==> config.mk <==
export PLATFORM = ihp-sg13g2
export DESIGN_NAME = tick_scheduler
export DESIGN_NICKNAME = d
export VERILOG_FILES = /design/src/rtl/tick_sched_pkg.sv /design/src/rtl/tick_channel.sv /design/src/rtl/tick_scheduler.sv
export SDC_FILE = /design/constraint.sdc
export NUM_CORES = 1
export LEC_CHECK = 0
export ABC_AREA = 1
export BUFFER_PORTS_ARGS = -buffer_cell sg13g2_buf_2
export CAP_MARGIN = 20
export CELL_PAD_IN_SITES_DETAIL_PLACEMENT = 2
export CELL_PAD_IN_SITES_GLOBAL_PLACEMENT = 2
export CORE_ASPECT_RATIO = 1.25
export CORE_UTILIZATION = 41
export DETAILED_ROUTE_END_ITERATION = 16
export HOLD_SLACK_MARGIN = 0.08
export PLACE_DENSITY = 0.81
export SLEW_MARGIN = 10
export SYNTH_ARGS = -nofsm -noshare
export SYNTH_HDL_FRONTEND = slang
export SYNTH_SLANG_ARGS = --single-unit
==> constraint.sdc <==
create_clock -name CLK_50 -period 2.6 [get_ports CLK_50]
set_clock_uncertainty 0.2 [all_clocks]
set_input_delay 0.26 -clock CLK_50 [delete_from_list [all_inputs] [get_ports CLK_50]]
set_output_delay 0.26 -clock CLK_50 [all_outputs]
set_load 0.005 [all_outputs]
==> src/rtl/tick_sched_pkg.sv <==
// tick_sched_pkg: shared types and constants for the tick scheduler.
//   ch_state_t    : per-channel FSM state (IDLE, ARMED, RUN, DONE)
//   MODE_*        : channel mode encoding as carried on cfg_oneshot
package tick_sched_pkg;

  typedef enum logic [1:0] {
    IDLE  = 2'd0,
    ARMED = 2'd1,
    RUN   = 2'd2,
    DONE  = 2'd3
  } ch_state_t;

  localparam logic MODE_PERIODIC = 1'b0;
  localparam logic MODE_ONESHOT  = 1'b1;

endpackage

==> src/rtl/tick_channel.sv <==
// tick_channel: one programmable divider channel of the tick scheduler.
// Counts base ticks and emits a registered one-cycle tick every `div` base
// ticks, either periodically or once (then parks in DONE).
//   CLK_50      : clock
//   nRST        : async active-low reset
//   base_tick   : shared base-rate strobe
//   cfg_we      : accepted configuration for this channel (wins over base_tick)
//   cfg_div     : divide ratio, 0 = stop
//   cfg_oneshot : 1 = one-shot, 0 = periodic
//   cfg_start   : 1 = arm on accept, 0 = load idle
//   tick        : one-cycle enable pulse
//   busy        : channel ARMED or RUN
//   done        : one-shot channel has fired
module tick_channel
  import tick_sched_pkg::*;
#(
  parameter int DW = 16
) (
  input  logic          CLK_50,
  input  logic          nRST,
  input  logic          base_tick,
  input  logic          cfg_we,
  input  logic [DW-1:0] cfg_div,
  input  logic          cfg_oneshot,
  input  logic          cfg_start,
  output logic          tick,
  output logic          busy,
  output logic          done
);

  ch_state_t     state, state_nxt;
  logic [DW-1:0] div, div_nxt;
  logic [DW-1:0] cnt, cnt_nxt;
  logic          mode, mode_nxt;
  logic          tick_nxt, busy_nxt, done_nxt;

  // state register (also carries the registered outputs)
  always_ff @(posedge CLK_50 or negedge nRST) begin
    if (!nRST) begin
      state <= IDLE;
      div   <= '0;
      cnt   <= '0;
      mode  <= MODE_PERIODIC;
      tick  <= 1'b0;
      busy  <= 1'b0;
      done  <= 1'b0;
    end else begin
      state <= state_nxt;
      div   <= div_nxt;
      cnt   <= cnt_nxt;
      mode  <= mode_nxt;
      tick  <= tick_nxt;
      busy  <= busy_nxt;
      done  <= done_nxt;
    end
  end

  // next-state: a config write aborts whatever the channel was doing and
  // swallows a coincident base_tick, so no pulse can come from that tick.
  always_comb begin
    state_nxt = state;
    div_nxt   = div;
    cnt_nxt   = cnt;
    mode_nxt  = mode;
    tick_nxt  = 1'b0;
    if (cfg_we) begin
      div_nxt  = cfg_div;
      mode_nxt = cfg_oneshot ? MODE_ONESHOT : MODE_PERIODIC;
      cnt_nxt  = '0;
      if (cfg_div == '0)  state_nxt = IDLE;
      else if (cfg_start) state_nxt = ARMED;
      else                state_nxt = IDLE;
    end else if (base_tick) begin
      case (state)
        // div > 0 is guaranteed in ARMED/RUN, so div-1 cannot wrap
        ARMED: begin
          cnt_nxt   = div - DW'(1);
          state_nxt = RUN;
        end
        RUN: begin
          if (cnt == '0) begin
            tick_nxt = 1'b1;
            cnt_nxt  = div - DW'(1);
            if (mode == MODE_ONESHOT) state_nxt = DONE;
          end else begin
            cnt_nxt = cnt - DW'(1);
          end
        end
        default: ;
      endcase
    end
  end

  // outputs: decoded from the next state so they register alongside it
  always_comb begin
    busy_nxt = (state_nxt == ARMED) || (state_nxt == RUN);
    done_nxt = (state_nxt == DONE);
  end

endmodule

==> src/rtl/tick_scheduler.sv <==
// tick_scheduler: shared timebase controller.
// A base prescaler divides CLK_50 down to BASE_FREQ; NCH channels each divide
// that base tick by a runtime-loaded ratio.
//   CLK_50      : clock
//   nRST        : async active-low reset
//   cfg_valid   : configuration request
//   cfg_ready   : slot available (drops for one cycle after each accept)
//   cfg_ch      : target channel (out-of-range channels are accepted, ignored)
//   cfg_div     : divide ratio in base ticks, 0 = stop
//   cfg_oneshot : 1 = one-shot, 0 = periodic
//   cfg_start   : 1 = arm on accept, 0 = load idle
//   base_tick   : one-cycle pulse at BASE_FREQ
//   tick        : per-channel one-cycle enable pulses
//   busy        : per-channel ARMED or RUN
//   done        : per-channel one-shot fired, held until reconfigured
module tick_scheduler
  import tick_sched_pkg::*;
#(
  parameter int CLK_FREQ  = 50000000,
  parameter int BASE_FREQ = 1000,
  parameter int NCH       = 4,
  parameter int DW        = 16,
  localparam int CW       = (NCH > 1) ? $clog2(NCH) : 1
) (
  input  logic           CLK_50,
  input  logic           nRST,
  input  logic           cfg_valid,
  output logic           cfg_ready,
  input  logic [CW-1:0]  cfg_ch,
  input  logic [DW-1:0]  cfg_div,
  input  logic           cfg_oneshot,
  input  logic           cfg_start,
  output logic           base_tick,
  output logic [NCH-1:0] tick,
  output logic [NCH-1:0] busy,
  output logic [NCH-1:0] done
);

  localparam int PRE = CLK_FREQ / BASE_FREQ;
  localparam int PW  = $clog2(PRE);

  logic [PW-1:0] pre_cnt;
  logic          pre_wrap;
  logic          accept;

  assign pre_wrap = (pre_cnt == PW'(PRE - 1));
  assign accept   = cfg_valid && cfg_ready;

  // free-running prescaler; configuration never touches it
  always_ff @(posedge CLK_50 or negedge nRST) begin
    if (!nRST) begin
      pre_cnt   <= '0;
      base_tick <= 1'b0;
    end else begin
      pre_cnt   <= pre_wrap ? '0 : pre_cnt + PW'(1);
      base_tick <= pre_wrap;
    end
  end

  // one dead cycle after every accept caps the rate at one per two cycles
  always_ff @(posedge CLK_50 or negedge nRST) begin
    if (!nRST) cfg_ready <= 1'b1;
    else       cfg_ready <= !accept;
  end

  // channel decode: a cfg_ch with no matching channel selects nothing
  for (genvar i = 0; i < NCH; i++) begin : g_ch
    tick_channel #(.DW(DW)) u_ch (
      .CLK_50      (CLK_50),
      .nRST        (nRST),
      .base_tick   (base_tick),
      .cfg_we      (accept && (cfg_ch == CW'(i))),
      .cfg_div     (cfg_div),
      .cfg_oneshot (cfg_oneshot),
      .cfg_start   (cfg_start),
      .tick        (tick[i]),
      .busy        (busy[i]),
      .done        (done[i])
    );
  end

endmodule

==> results.toml, run 1 <==
[drt]
wl_metal2_um = 22400
drtAntennaViolNets = 0
drt-total-wl_um = 38000
route.metal4.wl_um = 1280
vias = 8105
wl_per_cell_um = 28.7
post-route-drc-count = 0
first_pass_iters = 4
drt_iter0_drc = 307
wl_metal3_um = 14300
via_per_inst = 6.13

[cells_and_area]
nets = 1337
fillers = 2695
area_growth_pct = 14.0
drive_above_1_share_pct = 12.3
diodes = 0

[floorplan]
core_area_um2 = 41400
die_area_um2 = 57500
dieHeight_um = 264
nWellTaps = 0
rows = 60
die_width_um = 218
ios = 37
initial_utilization_pct = 41.5

[sta]
timing.hold.ws_ns = 0.0809
rsz0062_at_grt = "false"
final.setup.worst_slack_ns = 0.240
tightest_slew_ns = 0.634
max_slew_margin_pct = 74.7
drv_slew = 0
drv_fanout = 1
fin_crit_sh_pct = 90.8
fin_setup_tns_ns = 0
fmax_mhz = 424
layout_min_cycle_time_ns = 2.36
final_hold_viol_count = 0
setup_violations = 0

[power_and_ir_drop]
irDropWorstVdd_mv = 12.9
cellPowerDensity_nw_per_um2 = 377
total_power_w = 0.00738
power.leakage_nw = 1440

[hold_path]
hold_depth = 1
min_from = "pre_cnt[1]"
min_path_type = "reg2reg"

[clock_tree]
path_clk_slew_ns = 0.03
root_buffer = "buf_8"
cts_buffer_depth = 3
insertion_delay_ns = 0.38
numCtsBuffers = 49
cts_sinks = 170
cts_tree = "done"
cts_resized = 0
htreeDepth = 5

[logic_synthesis]
yosysTopAreaCellShare_pct = 48.5
netlist_instances = 1160
seq_area_frac_synth_pct = 48.5
syn_area_um2 = 17200
yosysTopAreaCell = "dfrbpq_1"
yosys.cell_types.count = 25
ys_ff_latch = 170
synth_nets = 1183
yosys-top-cells-area = "dfrbpq_1 (49%), o21ai_1 (8.5%), nand3_1 (8.1%), nand2_1 (7.6%), inv_1 (4.8%)"
yosysWarnings = 1
postSynthAreaPerCell_um2 = 14.8

[setup_path]
end_kind = "flip-flop"
criticalPathCategory = "reg2reg"
worstSetupStartpointType = "flip-flop"
r2r_cells = 14
critPathLaunch = "g_ch[3].u_ch.cnt[0]"
r2r_start = "g_ch[3].u_ch.cnt[0]"
critPathArrivalTime_ns = 2.41
required_ns = 2.65
critical_path.max_fanout = 8

[flow_run]
drv_cap = 0

[placement]
numPortBuffers = 36
pre_cts_slack_ns = 0.194
routabilityCongestion = 0.491
dp_hpwl_um = 27400

[grt]
grt_max_degree = 17
grt_pass1_wl_um = 60400
grt_pass1_vias = 8927
grt_antenna_before_repair = 0
grt_overflow = 0
track_usage_pct = 8.99

[status]
violations = "fanout limit"
status = "finished with violations"
## through the flow
stage               std cells  utilization [%]  cell area (µm²)
global route             1322             47.3            19600
CTS                      1318             47.3            19500
finish                   1322             47.3            19600
detailed placement       1236             42.6            17600
global placement         1236             42.6            17600
floorplan                1160                -            17200
## routing by layer
metal	GRT usage (%)	vias up	share of wire, %
Metal1	-	4230	-
Metal2	24.9	3776	59
Metal3	12.2	99	38
Metal5	0	-	0
Metal4	0.363	0	3.4
## critical path: stages, from the launching register on
cell	delay, ns
dfrbpq_1	0.21
nor2_2	0.10
nand4_1	0.10
buf_2	0.12
nor3_2	0.13
nand4_1	0.27
nor3_2	0.20
nand2_2	0.10
nor2_2	0.11
nand3_1	0.12
buf_1	0.16
buf_1	0.18
nand3_1	0.08
nand3_1	0.10
o21ai_1	0.05
## layout make-up
cell class                 count  area, µm²  share of cell area [%]
timing repair buffer         161       1450                    7.39
inverter                     150        816                    4.17
sequential                   170       8330                    42.5
clock buffer                  49       1500                    7.68
clock inverter                10       54.4                   0.278
multi-input combinational    782       7430                    37.9
## placed cells by master, fill, tap and decap left out, drive strengths merged
cell         synthesis  routed
nor2b               35      35
nand3b               1       1
nor4                 8       8
nand4               14      14
nand2              218     218
xnor2               50      50
nor2                37      37
nand3              153     153
dlygate4sd3          0      23
and2                13      13
buf                 58     187
nand2b               7       7
dfrbpq             170     170
o21ai              160     160
a21oi               28      28
inv                150     160
nor3                35      35
xor2                23      23
## where the power goes
part	internal, W	total [W]	switching [W]
combinational	0.000285	0.000680	0.000394
sequential	0.00382	0.00397	0.000142
clock	0.00184	0.00273	0.000891
total	0.00595	0.00738	0.00143
## final timing paths
kind | to | slack, ns
max | g_ch[3].u_ch.cnt[2] | 0.24
min | pre_cnt[1] | 0.08
max reg2reg | g_ch[3].u_ch.cnt[2] | 0.24
min reg2reg | pre_cnt[1] | 0.08
max in group asynchronous | g_ch[0].u_ch.tick | 1.10
min in group asynchronous | g_ch[0].u_ch.div[2] | 0.32
## flip-flops by register name, summed over array words and instances, names as in the netlist, 4 cells and up
signal,cells
g_ch.u_ch.state,8
g_ch.u_ch.done,4
g_ch.u_ch.busy,4
pre_cnt,16
g_ch.u_ch.tick,4
g_ch.u_ch.cnt,64
g_ch.u_ch.div,64
g_ch.u_ch.mode,4
## cell families after synthesis
logic type      Yosys count  synth area share (%)
flops                   170                  48.5
buf+inv                 208                  8.21
simple gates            521                  27.2
compound gates          188                  9.94
xor+xnor                 73                  6.17
## Yosys cell counts
library cell and count:
buf_8 2, nand3_1 153, nor2_2 13, xnor2_1 50
nand3b_1 1, nor3_2 22, o21ai_1 160, and2_1 13
nand4_1 14, nand2b_1 7, nor2b_1 33, inv_1 150
nor3_1 13, buf_16 2, buf_4 7, nand2_2 39
buf_2 7, xor2_1 23, nor2b_2 2, nand2_1 179
nor2_1 24, nor4_1 8, a21oi_1 28, buf_1 40
dfrbpq_1 170
## what timing repair did
action,CTS,global route
setup buffers,0,4
endpoints found under the hold margin,73,0
setup endpoints to repair,0,9
hold buffers,23,0
No activity file was read; power rests on OpenSTA's default activity.
==> run 2, diff against run 1 <==
--- a/config.mk
+++ b/config.mk
@@ -11,10 +11,11 @@
 export CELL_PAD_IN_SITES_DETAIL_PLACEMENT = 2
 export CELL_PAD_IN_SITES_GLOBAL_PLACEMENT = 2
 export CORE_ASPECT_RATIO = 1.25
-export CORE_UTILIZATION = 41
+export CORE_UTILIZATION = 42
+export CTS_BUF_LIST = sg13g2_buf_2 sg13g2_buf_4 sg13g2_buf_8
 export DETAILED_ROUTE_END_ITERATION = 16
 export HOLD_SLACK_MARGIN = 0.08
-export PLACE_DENSITY = 0.81
+export PLACE_DENSITY = 0.83
 export SLEW_MARGIN = 10
 export SYNTH_ARGS = -nofsm -noshare
 export SYNTH_HDL_FRONTEND = slang
==> results.toml, run 2 (synthesized netlist as in run 1, its figures left out) <==
[clock_tree]
numCtsBuffers = 49
root_buffer = "buf_8"
cts_tree = "done"
path_clk_slew_ns = 0.03
cts_buffer_depth = 3
cts_sinks = 170
htreeDepth = 5
insertion_delay_ns = 0.31

[cells_and_area]
drive_above_1_share_pct = 12.7
area_growth_pct = 11.5
diodes = 0
layout_commonest_cell = "nand2_1"
fillers = 2630
nets = 1327
top_regs = "g_ch.u_ch.cnt: 64 flops, g_ch.u_ch.div: 64 flops, pre_cnt: 16 flops"
layout_common_cells = "nand2_1 (179), dfrbpq_1 (170), inv_1 (160), o21ai_1 (160), nand3_1 (153)"
finish.instance_area_um2 = 19100

[sta]
fin_setup_tns_ns = 0
rsz0062_at_grt = "false"
drv_slew = 0
fmax_mhz = 431
max_slew_margin_pct = 74.6
setup_violations = 0
final.setup.worst_slack_ns = 0.279
fin_crit_sh_pct = 89.3
tightest_slew_ns = 0.638
layout_min_cycle_time_ns = 2.32
drv_fanout = 1
final_hold_viol_count = 0

[placement]
routabilityCongestion = 0.485
place_area_um2 = 17600
dp_hpwl_um = 27500
numPortBuffers = 36
pre_cts_slack_ns = 0.319

[drt]
wl_per_cell_um = 28.0
vias = 8014
drt_iter0_drc = 447
via_per_inst = 6.11
drt-total-wl_um = 36800
first_pass_iters = 4
drtAntennaViolNets = 0
post-route-drc-count = 0

[setup_path]
critical_path.max_fanout = 7
timing.critical_path.slowest_cell_delay_ns = 0.28
critPathArrivalTime_ns = 2.25
cp_top_family = "simple AND/OR/NAND/NOR gates"
reg2reg_setup_slack_ns = 0.28
path_buf_inv = 2
slowest_stage = "nand4_1"
r2r_start = "g_ch[2].u_ch.cnt[0]"
criticalPathCategory = "reg2reg"
r2r_cells = 11
end_kind = "flip-flop"
worstSetupStartpointType = "flip-flop"
cp_cell_sequence = "nor2_2 -> nand4_1 -> nor3_2 -> nand4_1 -> nor3_2 -> nand2_2 -> nor2_2 -> nand3_1 -> buf_1 -> buf_1 -> nor4_1"
required_ns = 2.52
timing.rr.end = "g_ch[2].u_ch.tick"

[grt]
grt_antenna_before_repair = 0
track_usage_pct = 8.86
grt_pass1_vias = 8716
grt_overflow = 0
grt_pass1_wl_um = 58900
grt_max_degree = 17

[hold_path]
hold_end = "pre_cnt[11]"
min_from = "pre_cnt[11]"
min_path_type = "reg2reg"
hold_depth = 1

[power_and_ir_drop]
p_int_w = 0.00550
combPwrFrac_pct = 9.9
power.leakage_nw = 1390
pwr-share-seq_pct = 58.0
netSwitchingPower_w = 0.00133
switching_share_pct = 19.5
cellPowerDensity_nw_per_um2 = 357
irDropWorstVdd_mv = 5.08
clkPwrFrac_pct = 32.1
total_power_w = 0.00684

[floorplan]
ios = 37
nWellTaps = 0
die_width_um = 216
die_area_um2 = 56300
initial_utilization_pct = 42.6
dieHeight_um = 261
core_area_um2 = 40300
rows = 59

[status]
violations = "fanout limit"
status = "finished with violations"

[flow_run]
drv_cap = 0
## run 2: how the worst max path moves through the flow
stage / start / end / slack [ns] / cells after the start
floorplan: g_ch[1].u_ch.cnt[0] / g_ch[1].u_ch.cnt[10] / 0.64 / 14
global placement: g_ch[0].u_ch.cnt[0] / g_ch[0].u_ch.cnt[6] / 0.45 / 13
detailed placement: g_ch[3].u_ch.cnt[0] / g_ch[3].u_ch.cnt[3] / 0.32 / 13
CTS: g_ch[3].u_ch.cnt[0] / g_ch[3].u_ch.cnt[3] / 0.26 / 13
global route: g_ch[2].u_ch.cnt[0] / g_ch[2].u_ch.cnt[5] / 0.05 / 13
finish: g_ch[2].u_ch.cnt[0] / g_ch[2].u_ch.tick / 0.28 / 11
## run 2: final cells by class
type                            instances  area [µm²]  share of cell area [%]
Inverter                              150         816                    4.27
Multi-Input combinational cell        782        7430                    38.8
Clock buffer                           49        1160                    6.04
Timing Repair Buffer                  151        1350                    7.06
Sequential cell                       170        8330                    43.5
Clock inverter                         10        54.4                   0.284
## run 2: power groups by stage
stage          logic (W)  registers [W]  clock network (W)
6_report        0.000680        0.00396            0.00219
5_1_grt         0.000766        0.00398            0.00233
4_1_cts         0.000685        0.00397            0.00221
3_5_place_dp    0.000655        0.00399                  0
3_3_place_gp    0.000624        0.00398                  0
2_1_floorplan   0.000452        0.00395                  0
## run 2: per-layer routing
layer | track usage [%] | vias up | wire (µm)
Metal1 | - | 4216 | -
Metal2 | 24.6 | 3712 | 22800
Metal3 | 11.9 | 84 | 13300
Metal4 | 0.0912 | 2 | 565
Metal5 | 0 | - | 2
## run 2: repair_timing
action                     CTS  global route
setup endpoints to repair    0             4
setup buffers                0             3
hold buffers                20             0
resized for setup            0             0
hold endpoints to repair    38             0
## run 2: metrics by stage
stage | utilization [%] | hold WS [ns] | cells
after floorplan | - | 0.0460 | 1160
after global placement | 43.7 | 0.0574 | 1230
after detailed placement | 43.7 | 0.0648 | 1230
after CTS | 47.5 | 0.0818 | 1309
after global routing | 47.5 | 0.0912 | 1312
final | 47.5 | 0.0807 | 1312
## run 2: worst reg2reg max path, stage by stage (launching register included)
cell      delay (ns)
dfrbpq_1        0.21
nor2_2          0.11
nand4_1         0.28
nor3_2          0.21
nand4_1         0.18
nor3_2          0.18
nand2_2         0.09
nor2_2          0.08
nand3_1         0.12
buf_1           0.12
buf_1           0.15
nor4_1          0.21
==> run 3, diff against run 2 <==
--- a/config.mk
+++ b/config.mk
@@ -11,11 +11,11 @@
 export CELL_PAD_IN_SITES_DETAIL_PLACEMENT = 2
 export CELL_PAD_IN_SITES_GLOBAL_PLACEMENT = 2
 export CORE_ASPECT_RATIO = 1.25
-export CORE_UTILIZATION = 42
+export CORE_UTILIZATION = 45
 export CTS_BUF_LIST = sg13g2_buf_2 sg13g2_buf_4 sg13g2_buf_8
 export DETAILED_ROUTE_END_ITERATION = 16
 export HOLD_SLACK_MARGIN = 0.08
-export PLACE_DENSITY = 0.83
+export PLACE_DENSITY = 0.88
 export SLEW_MARGIN = 10
 export SYNTH_ARGS = -nofsm -noshare
 export SYNTH_HDL_FRONTEND = slang
==> constraint.sdc (replaced) <==
create_clock -name CLK_50 -period 2.7 [get_ports CLK_50]
set_clock_uncertainty 0.2 [all_clocks]
set_input_delay 0.27 -clock CLK_50 [delete_from_list [all_inputs] [get_ports CLK_50]]
set_output_delay 0.27 -clock CLK_50 [all_outputs]
set_load 0.005 [all_outputs]
==> results.toml, run 3 (synthesized netlist as in run 1, its figures left out) <==
[status]
status = "finished with violations"
violations = "fanout limit"

[grt]
grtUsagemetal3_pct = 13.1
track_usage_pct = 10.3
grt_use_metal4_pct = 0.232
grt_antenna_before_repair = 0
grt_pass1_vias = 8876
grt_pass1_wl_um = 63700
busiest_layer = "Metal2"
grt_overflow = 0
grt_max_degree = 17
use_metal2_pct = 30.0

[clock_tree]
root_buffer = "buf_8"
cts_buffer_depth = 3
path_clk_slew_ns = 0.03
insertion_delay_ns = 0.31
cts_tree = "done"
numCtsBuffers = 49
htreeDepth = 5
cts_sinks = 170

[placement]
routabilityCongestion = 0.491
numPortBuffers = 36
placed_cells = 1231
dp_hpwl_um = 27600

[floorplan]
initial_utilization_pct = 45.7
nWellTaps = 0
dieHeight_um = 253
ios = 37
die_width_um = 210
die_area_um2 = 53100
rows = 57
core_area_um2 = 37500

[drt]
route.metal4.wl_um = 1570
vias = 8379
drt_iter0_drc = 518
wl_metal3_um = 14600
drtAntennaViolNets = 0
via_per_inst = 6.42
first_pass_iters = 5
wl_metal2_um = 24600
drt-total-wl_um = 40700
post-route-drc-count = 0
wl_per_cell_um = 31.2

[cells_and_area]
drive_above_1_share_pct = 12.6
nets = 1320
post-route-util_pct = 50.7
layout_commonest_cell = "nand2_1"
area_growth_pct = 10.8
fin_cells = 1305
top_regs = "g_ch.u_ch.cnt: 64 flops, g_ch.u_ch.div: 64 flops, pre_cnt: 16 flops"
diodes = 0
layout_common_cells = "nand2_1 (179), dfrbpq_1 (170), inv_1 (160), o21ai_1 (160), nand3_1 (153)"

[sta]
final_hold_viol_count = 0
rsz0062_at_grt = "false"
timing.hold.ws_ns = 0.0799
layout_min_cycle_time_ns = 2.43
setup_violations = 0
fin_crit_sh_pct = 90.0
max_slew_margin_pct = 74.9
drv_slew = 0
tightest_slew_ns = 0.629
drv_fanout = 1
fin_setup_tns_ns = 0
fmax_mhz = 412

[power_and_ir_drop]
combPwrFrac_pct = 10.1
p_int_w = 0.00529
irDropWorstVdd_mv = 6.07
pwr-share-seq_pct = 57.3
netSwitchingPower_w = 0.00140
power.leakage_nw = 1230
cellPowerDensity_nw_per_um2 = 352
clkPwrFrac_pct = 32.6
total_power_w = 0.00669
switching_share_pct = 20.9

[setup_path]
worstSetupStartpointType = "flip-flop"
critPathArrivalTime_ns = 2.40
criticalPathCategory = "reg2reg"
critical_path.max_fanout = 8
required_ns = 2.67
end_kind = "flip-flop"

[hold_path]
min_path_type = "reg2reg"

[flow_run]
drv_cap = 0
-- run 3: cell type report --
| class | instances | area, µm² |
|---|---|---|
| Timing Repair Buffer | 144 | 1240 |
| Clock inverter | 10 | 54.4 |
| Fill cell | 2445 | 18500 |
| Multi-Input combinational cell | 782 | 7430 |
| Sequential cell | 170 | 8330 |
| Clock buffer | 49 | 1160 |
| Inverter | 150 | 816 |
-- run 3: worst max-delay path: stages, from the launching register on --
cell and delay, ns:
dfrbpq_1 0.21, nor2_2 0.11, nand4_1 0.25, nor3_2 0.20, nand4_1 0.15, buf_2 0.12, nor3_2 0.16, nand2_2 0.10
nor2_2 0.09, nand3_1 0.13, buf_1 0.17, buf_1 0.18, nand3_1 0.08, nand3_1 0.11, o21ai_1 0.06
-- run 3: metal layers --
| layer | part of all wire [%] | vias to the layer above |
|---|---|---|
| Metal4 | 3.9 | 0 |
| Metal5 | 0 | - |
| Metal1 | - | 4194 |
| Metal3 | 36 | 184 |
| Metal2 | 60 | 4001 |
-- run 3: path summary, 6_finish.rpt --
kind                                     startpoint             endpoint  slack, ns  depth (start not counted)
worst max register to register  g_ch[3].u_ch.cnt[0]  g_ch[3].u_ch.cnt[0]       0.27                         14
worst min-delay path                     pre_cnt[1]           pre_cnt[1]       0.08                          1
worst min register to register           pre_cnt[1]           pre_cnt[1]       0.08                          1
min in group asynchronous                      nRST  g_ch[3].u_ch.cnt[5]       0.40                          2
max in group asynchronous                      nRST  g_ch[2].u_ch.cnt[2]       1.20                          5
worst max-delay path            g_ch[3].u_ch.cnt[0]  g_ch[3].u_ch.cnt[0]       0.27                         14
-- run 3: power groups by stage --
stage | combinational [W] | sequential (W) | clock [W]
after global routing | 0.000751 | 0.00385 | 0.00231
after CTS | 0.000660 | 0.00383 | 0.00216
final | 0.000674 | 0.00383 | 0.00218
after floorplan | 0.000435 | 0.00380 | 0
after global placement | 0.000591 | 0.00384 | 0
after detailed placement | 0.000625 | 0.00385 | 0
-- run 3: repair_timing --
action / in CTS / in global routing
hold endpoints to repair: 28 / 1
setup endpoints to repair: 0 / 9
hold buffers: 12 / 1
resized for setup: 0 / 0
setup buffers: 0 / 2
-- run 3: metrics by stage --
stage	instance area, µm²	worst slack (ns)
2_1_floorplan	17200	0.745
3_3_place_gp	17600	0.426
3_5_place_dp	17600	0.240
4_1_cts	19000	0.170
5_1_grt	19000	0.0686
6_report	19000	0.270
